$ cat src/rtl/mic_adc_reader.sv
// mic_adc_reader: periodic 10-bit serial ADC reader producing one microphone sample per frame
module mic_adc_reader #(
  parameter int CLK_DIV = 12,
  parameter int SAMPLE_PERIOD = 1000
) (
  input  logic       clk_48,
  input  logic       rst,
  input  logic       en,
  input  logic       adc_miso,
  output logic       adc_cs_n,
  output logic       adc_sclk,
  output logic [9:0] mic_sample,
  output logic       sample_valid,
  output logic       overrun
);
  typedef enum logic [2:0] {IDLE, CS_SETUP, SHIFT, CS_HOLD, DONE} state_t;
  localparam logic [15:0] PER_LAST = 16'(SAMPLE_PERIOD - 1);
  localparam logic [7:0] DIV_LAST = 8'(CLK_DIV - 1);
  state_t state;
  logic [15:0] per_cnt;
  logic [7:0] div_cnt;
  logic [4:0] edge_cnt;
  logic [9:0] shreg;
  logic [1:0] sync;
  logic tick;
  logic div_done;
  assign tick = per_cnt == 16'd0;
  assign div_done = div_cnt == DIV_LAST;
  // free-running frame period counter, tick at zero
  always_ff @(posedge clk_48) begin
    if (rst) per_cnt <= '0;
    else per_cnt <= (per_cnt == PER_LAST) ? '0 : per_cnt + 16'd1;
  end
  // two-flop synchronizer for the asynchronous ADC data line
  always_ff @(posedge clk_48) begin
    if (rst) sync <= '0;
    else sync <= {sync[0], adc_miso};
  end
  // frame sequencer: chip select, serial clock generation and bit capture
  always_ff @(posedge clk_48) begin
    if (rst) begin
      state <= IDLE;
      adc_cs_n <= 1'b1;
      adc_sclk <= 1'b0;
      mic_sample <= '0;
      sample_valid <= 1'b0;
      overrun <= 1'b0;
      div_cnt <= '0;
      edge_cnt <= '0;
      shreg <= '0;
    end else begin
      sample_valid <= 1'b0;
      overrun <= tick && state != IDLE;
      div_cnt <= (state == IDLE || state == DONE || div_done) ? '0 : div_cnt + 8'd1;
      case (state)
        IDLE: if (tick && en) begin
          state <= CS_SETUP;
          adc_cs_n <= 1'b0;
          edge_cnt <= '0;
          shreg <= '0;
        end
        CS_SETUP: if (div_done) begin
          state <= SHIFT;
          adc_sclk <= 1'b1;
          edge_cnt <= 5'd1;
        end
        SHIFT: if (div_done) begin
          if (adc_sclk) adc_sclk <= 1'b0;
          else if (edge_cnt == 5'd16) begin
            state <= CS_HOLD;
            adc_cs_n <= 1'b1;
          end else begin
            adc_sclk <= 1'b1;
            edge_cnt <= edge_cnt + 5'd1;
            if (edge_cnt >= 5'd3 && edge_cnt <= 5'd12) shreg <= {shreg[8:0], sync[1]};
          end
        end
        CS_HOLD: if (div_done) begin
          state <= DONE;
          mic_sample <= shreg;
          sample_valid <= 1'b1;
        end
        default: state <= IDLE;
      endcase
    end
  end
endmodule
$ cat config.mk
export PLATFORM = asap7
export DESIGN_NAME = mic_adc_reader
export DESIGN_NICKNAME = d
export VERILOG_FILES = /design/src/rtl/mic_adc_reader.sv
export SDC_FILE = /design/constraint.sdc
export NUM_CORES = 1
export LEC_CHECK = 0
export ABC_CLOCK_PERIOD_IN_PS = 470
export BUFFER_PORTS_ARGS = -buffer_cell BUFx2_ASAP7_75t_R
export CAP_MARGIN = 20
export CORE_UTILIZATION = 45
export CORNER = BC
export DETAILED_ROUTE_END_ITERATION = 8
export GPL_ROUTABILITY_DRIVEN = 0
export PLACE_DENSITY_LB_ADDON = 0.12
export SLEW_MARGIN = 20
export SYNTH_ARGS = -nofsm -noshare
export SYNTH_HDL_FRONTEND = slang
export SYNTH_SLANG_ARGS = --single-unit
$ cat constraint.sdc
# times in ps, capacitances in fF
create_clock -name clk_48 -period 470 [get_ports clk_48]
set_input_delay 23.5 -clock clk_48 [delete_from_list [all_inputs] [get_ports clk_48]]
set_output_delay 23.5 -clock clk_48 [all_outputs]
set_load 5 [all_outputs]
Word level (Yosys, flattened, before mapping)
Index checks and enable logic that the tools add are counted.

storage, ports and cells
  bits in registers = 58

cells by class
  mux-type cells = 30
  add/sub/neg operators = 3
  bitwise operators = 1
  eq/ne operators = 15
  $lt $le $gt $ge = 2
  reduce and logical (&&, ||, !) cells = 20

operator list
  kind                                                                                  number
  10-bit 2-to-1 mux                                                                     5
  5-bit 2-to-1 mux                                                                      5
  10-bit one-hot mux with 2 select lines                                                1
  3-bit 2-to-1 mux                                                                      6
  6-bit AND reduction                                                                   3
  16-bit by 1-bit adder with 16-bit output (second input constant)                      1
  16-bit by 10-bit == test with 1-bit output (second input constant)                    1
  16-bit zero test                                                                      1
  5-bit one-hot mux with 3 select lines                                                 1
  2-bit != test (second input constant)                                                 7
  3-bit one-hot mux with 4 select lines                                                 1
  1-bit 2-to-1 mux                                                                      9
  8-bit by 1-bit adder with 8-bit output (second input constant)                        1
  8-bit by 4-bit == test with 1-bit output (second input constant)                      1
  3-bit by 2-bit == test with 1-bit output (second input constant)                      2
  3-bit nonzero test                                                                    2
  2-bit OR reduction                                                                    3
  5-bit by 1-bit adder with 5-bit output (second input constant)                        1
  5-bit == test (second input constant)                                                 1
  5-bit by 2-bit greater-or-equal comparator with 1-bit output (second input constant)  1
  5-bit by 4-bit less-or-equal comparator with 1-bit output (second input constant)     1
  5-bit AND reduction                                                                   1
  1-bit one-hot mux with 2 select lines                                                 2
  2-bit nonzero test                                                                    2
  other kinds (9)                                                                       12

Depth between registers and ports, before layout
  depth in word-level cells = 7
  mapped depth = 8
  mapped depth without buffers = 6

Worst setup path before layout
Ideal clock, no wire load.

  path type = register -> register
  start = register per_cnt[0]
  end = register per_cnt[15]
  data required time = 455.1 ps
  clock period less this slack = 232.3 ps
  slack = 237.7 ps
  arrival = 217.4 ps
  buffers on the path = 0
  setup time = 14.9 ps
  stages on the path, launching flop included = 7
  cells stage by stage = DFFHQNx1 OR5x1 OR5x1 OR3x1 OR2x2 XOR2x2 AND2x4

between the ends
  word-level cells in the longest chain between the ends = 2

RTL lines
  item                                                                              line  source
  from (decl)                                                                       20    logic [15:0] per_cnt;
  from (signal assigned)                                                            32    else per_cnt <= (per_cnt == PER_LAST) ? '0 : per_cnt + 16'd1;
  branches (longest 2 deep; another with 16-bit by 1-bit adder with 16-bit output)  -

Parallel ways; which one is timed is not known.
A chain may end at the register's enable or synchronous reset.

Worst setup path in the final report
Same ends and word-level chain as after synthesis.

==> impl_metrics.py <==
metrics = {
    "worst_setup_path": {
        "crit_path_top_delay_cell": "DFFHQNx1",
        "cp_common_cell": "OR5x1",
        "critPathMaxFanout": 6,
        "path_cells": "OR5x1, OR5x1, OR3x1, OR2x2, XOR2x2, AND2x4",
        "cp-start-kind": "flop",
        "crit_required_ps": 507,
        "worstSetupPathType": "reg2reg",
        "critPathCaptureType": "flop",
        "worst_ep_arrival_time_ps": 275,
        "cpPeakStageDelay_ps": 53,
    },
    "detailed_routing": {
        "detail-route-antenna-nets": 0,
        "wl_m4_um": 40,
        "drc": 0,
        "wl_um": 590,
        "vias": 2451,
        "dr.pass1.iters": 3,
        "dr_wl_m3_um": 267,
        "via_per_inst": 6.50,
        "routedWlPerCell_um": 1.56,
        "wl_m2_um": 267,
        "drt_iter0_markers": 73,
    },
    "logic_synthesis": {
        "ys_seq_area_share_pct": 44.1,
        "synth_nets": 292,
        "synth_fa_ha_area_share_pct": 0,
        "synth_cell_types": 32,
        "synth_xor_area_share_pct": 2.09,
        "synth-simple-area-share_pct": 32.9,
        "synth_comb_area_leader": "simple AND/OR/NAND/NOR gates",
        "syn-instance-count": 288,
        "syn_avg_cell_area_um2": 0.133,
        "ys_warn_count": 1,
        "synth_compound_area_share_pct": 15.8,
        "netlist_area_um2": 38.4,
        "ys_ff_latch": 58,
    },
    "timing": {
        "final_hold_viol_count": 0,
        "finalSetupViolCount": 0,
        "skew_ps": 3.92,
        "fmax_mhz": 4190,
        "setup_tns_ps": 0,
        "worst_pin_slew_ps": 130,
        "slew_violations": 0,
        "finalCritPeriodShare_pct": 50.8,
        "hold_ws_ps": 13.3,
        "grt_setup_unrepaired": "false",
        "period_minus_slack_ps": 239,
        "slew_headroom_pct": 59.3,
    },
    "final_layout": {
        "final_net_count": 310,
        "final_common_cell": "DFFHQNx1",
        "layout_common_cells": "DFFHQNx1 (58), NAND2x1 (30), OR3x1 (29), BUFx2 (29), INVx1 (24)",
        "drive_above_1_share_pct": 28.9,
        "syn_to_final_growth_pct": 10.4,
        "fin_util_pct": 51.8,
        "diodes": 0,
    },
    "die": {
        "io_pins": 18,
        "core_um2": 81.8,
        "die_w_um": 11.2,
        "start_util_pct": 46.9,
        "rows": 33,
        "die_area_um2": 126,
        "die_h_um": 11.2,
    },
    "clock_tree": {
        "cts.repair.resized": 0,
        "clk_latency_ps": 45,
        "ctsHoldBuffers": 2,
        "clockBufferDepth": 2,
        "clk_pin_slew_ps": 23,
        "cts_tree": "built",
        "clockRootBuffer": "BUFx2",
        "htree_levels": 3,
        "clock-sinks": 58,
        "post-cts-setup-buffer-count": 0,
        "numCtsBuffers": 9,
    },
    "outcome": {
        "status": "complete, no violations",
    },
    "pwr": {
        "intPower_w": 0.000274,
        "pwr-share-seq_pct": 51.6,
        "p_switching_w": 0.000101,
        "switching_share_pct": 26.9,
        "peakVddDrop_v": 0.00191,
        "p_leak_nw": 26.7,
        "clock_power_share_pct": 38.0,
        "p_per_area_nw_per_um2": 8850,
        "p_comb_share_pct": 10.4,
    },
    "grt": {
        "grt_max_degree": 30,
        "grt_usage_pct": 6.01,
        "grt_pass1_vias": 2207,
        "grt_pass1_wl_um": 976,
        "grt-ovfl-total": 0,
    },
    "placed_design": {
        "port_buffers": 17,
        "dp_hpwl_um": 392,
    },
    "run": {
        "drv_cap": 0,
    },
    "hold_path": {
        "min_path_type": "in2reg",
    },
}
[critical path: cells and delay by family, from the launching register on]
family | cells | cell delay (ps)
XOR/XNOR | 1 | 25
AND/OR/NAND/NOR | 5 | 153
flip-flops | 1 | 53
[power by group through the flow]
stage	logic, W	clock network [W]	registers, W
detailed placement	0.0000388	0	0.000201
finish	0.0000390	0.000142	0.000193
global placement	0.0000389	0	0.000201
global route	0.0000410	0.000150	0.000194
floorplan	0.0000380	0	0.000200
CTS	0.0000393	0.000145	0.000193
[layout make-up]
| class | count | area [um^2] |
|---|---|---|
| Clock buffer | 13 | 1.40 |
| Timing Repair Buffer | 19 | 1.39 |
| Sequential cell | 58 | 16.9 |
| Fill cell | 427 | 39.4 |
| Inverter | 24 | 1.05 |
| Tap cell | 66 | 1.92 |
| Clock inverter | 3 | 0.219 |
| Multi-Input combinational cell | 194 | 19.5 |
[metal layers]
layer	vias to the layer above	part of all wire, %	track usage, %
M7	-	0	0
M6	0	0	0
M5	0	2.5	2.35
M4	16	6.8	2.26
M3	86	45	11.3
M2	1315	45	13.7
M1	1034	-	-
[final timing paths]
check | cells after the start | endpoint | from | slack (ps)
worst max register to register | 6 | per_cnt[15] | per_cnt[0] | 231
worst max-delay path | 6 | per_cnt[15] | per_cnt[0] | 231
worst min register to register | 1 | sync[1] | sync[0] | 31
worst min-delay path | 4 | sync[0] | adc_miso | 13
[cells by family after synthesis]
logic type | Yosys count
AO/OA/AOI/OAI | 55
flip-flops | 58
AND/OR/NAND/NOR | 134
XOR/XNOR | 5
buffers and inverters | 36
[sequential cells by signal (all words and copies together), names as in the netlist]
| register | flops |
|---|---|
| per_cnt | 16 |
| mic_sample | 10 |
| shreg | 10 |
| div_cnt | 8 |
| edge_cnt | 5 |
| state | 3 |
| sync | 2 |
| adc_cs_n | 1 |
| adc_sclk | 1 |
| overrun | 1 |
| sample_valid | 1 |
[Yosys cell counts]
library cell | instances | area [um^2]
XNOR2x2 | 1 | 0.160
AND4x2 | 1 | 0.117
AND2x4 | 1 | 0.146
OA22x2 | 1 | 0.146
AOI21x1 | 3 | 0.350
AO21x2 | 1 | 0.102
DFFHQNx1 | 58 | 16.9
AO21x1 | 13 | 1.14
INVx1 | 24 | 1.05
OAI21x1 | 14 | 1.63
OR2x2 | 9 | 0.787
BUFx2 | 11 | 0.802
AND5x2 | 1 | 0.292
NAND3x2 | 1 | 0.292
AND2x2 | 16 | 1.40
XOR2x2 | 4 | 0.642
OR3x1 | 29 | 2.54
OR4x1 | 3 | 0.306
BUFx6f | 1 | 0.146
AND3x1 | 22 | 1.92
AND4x1 | 3 | 0.306
AO32x1 | 1 | 0.117
AOI211x1 | 1 | 0.175
AO221x1 | 1 | 0.146
OR5x1 | 2 | 0.233
NOR3x1 | 1 | 0.160
AO22x1 | 1 | 0.131
NOR2x1 | 9 | 0.787
OA211x2 | 12 | 1.40
OA21x2 | 7 | 0.714
AND5x1 | 6 | 0.700
NAND2x1 | 30 | 2.62
[through the flow]
step           cells  setup slack (ps)  area [um^2]  power [W]
2_1_floorplan    288               238         38.4   0.000238
4_1_cts          377               232         42.4   0.000377
6_report         377               231         42.4   0.000375
3_5_place_dp     359               230         40.6   0.000240
5_1_grt          377               227         42.4   0.000385
3_3_place_gp     359               232         40.6   0.000240
(Power assumes the default switching activity.)
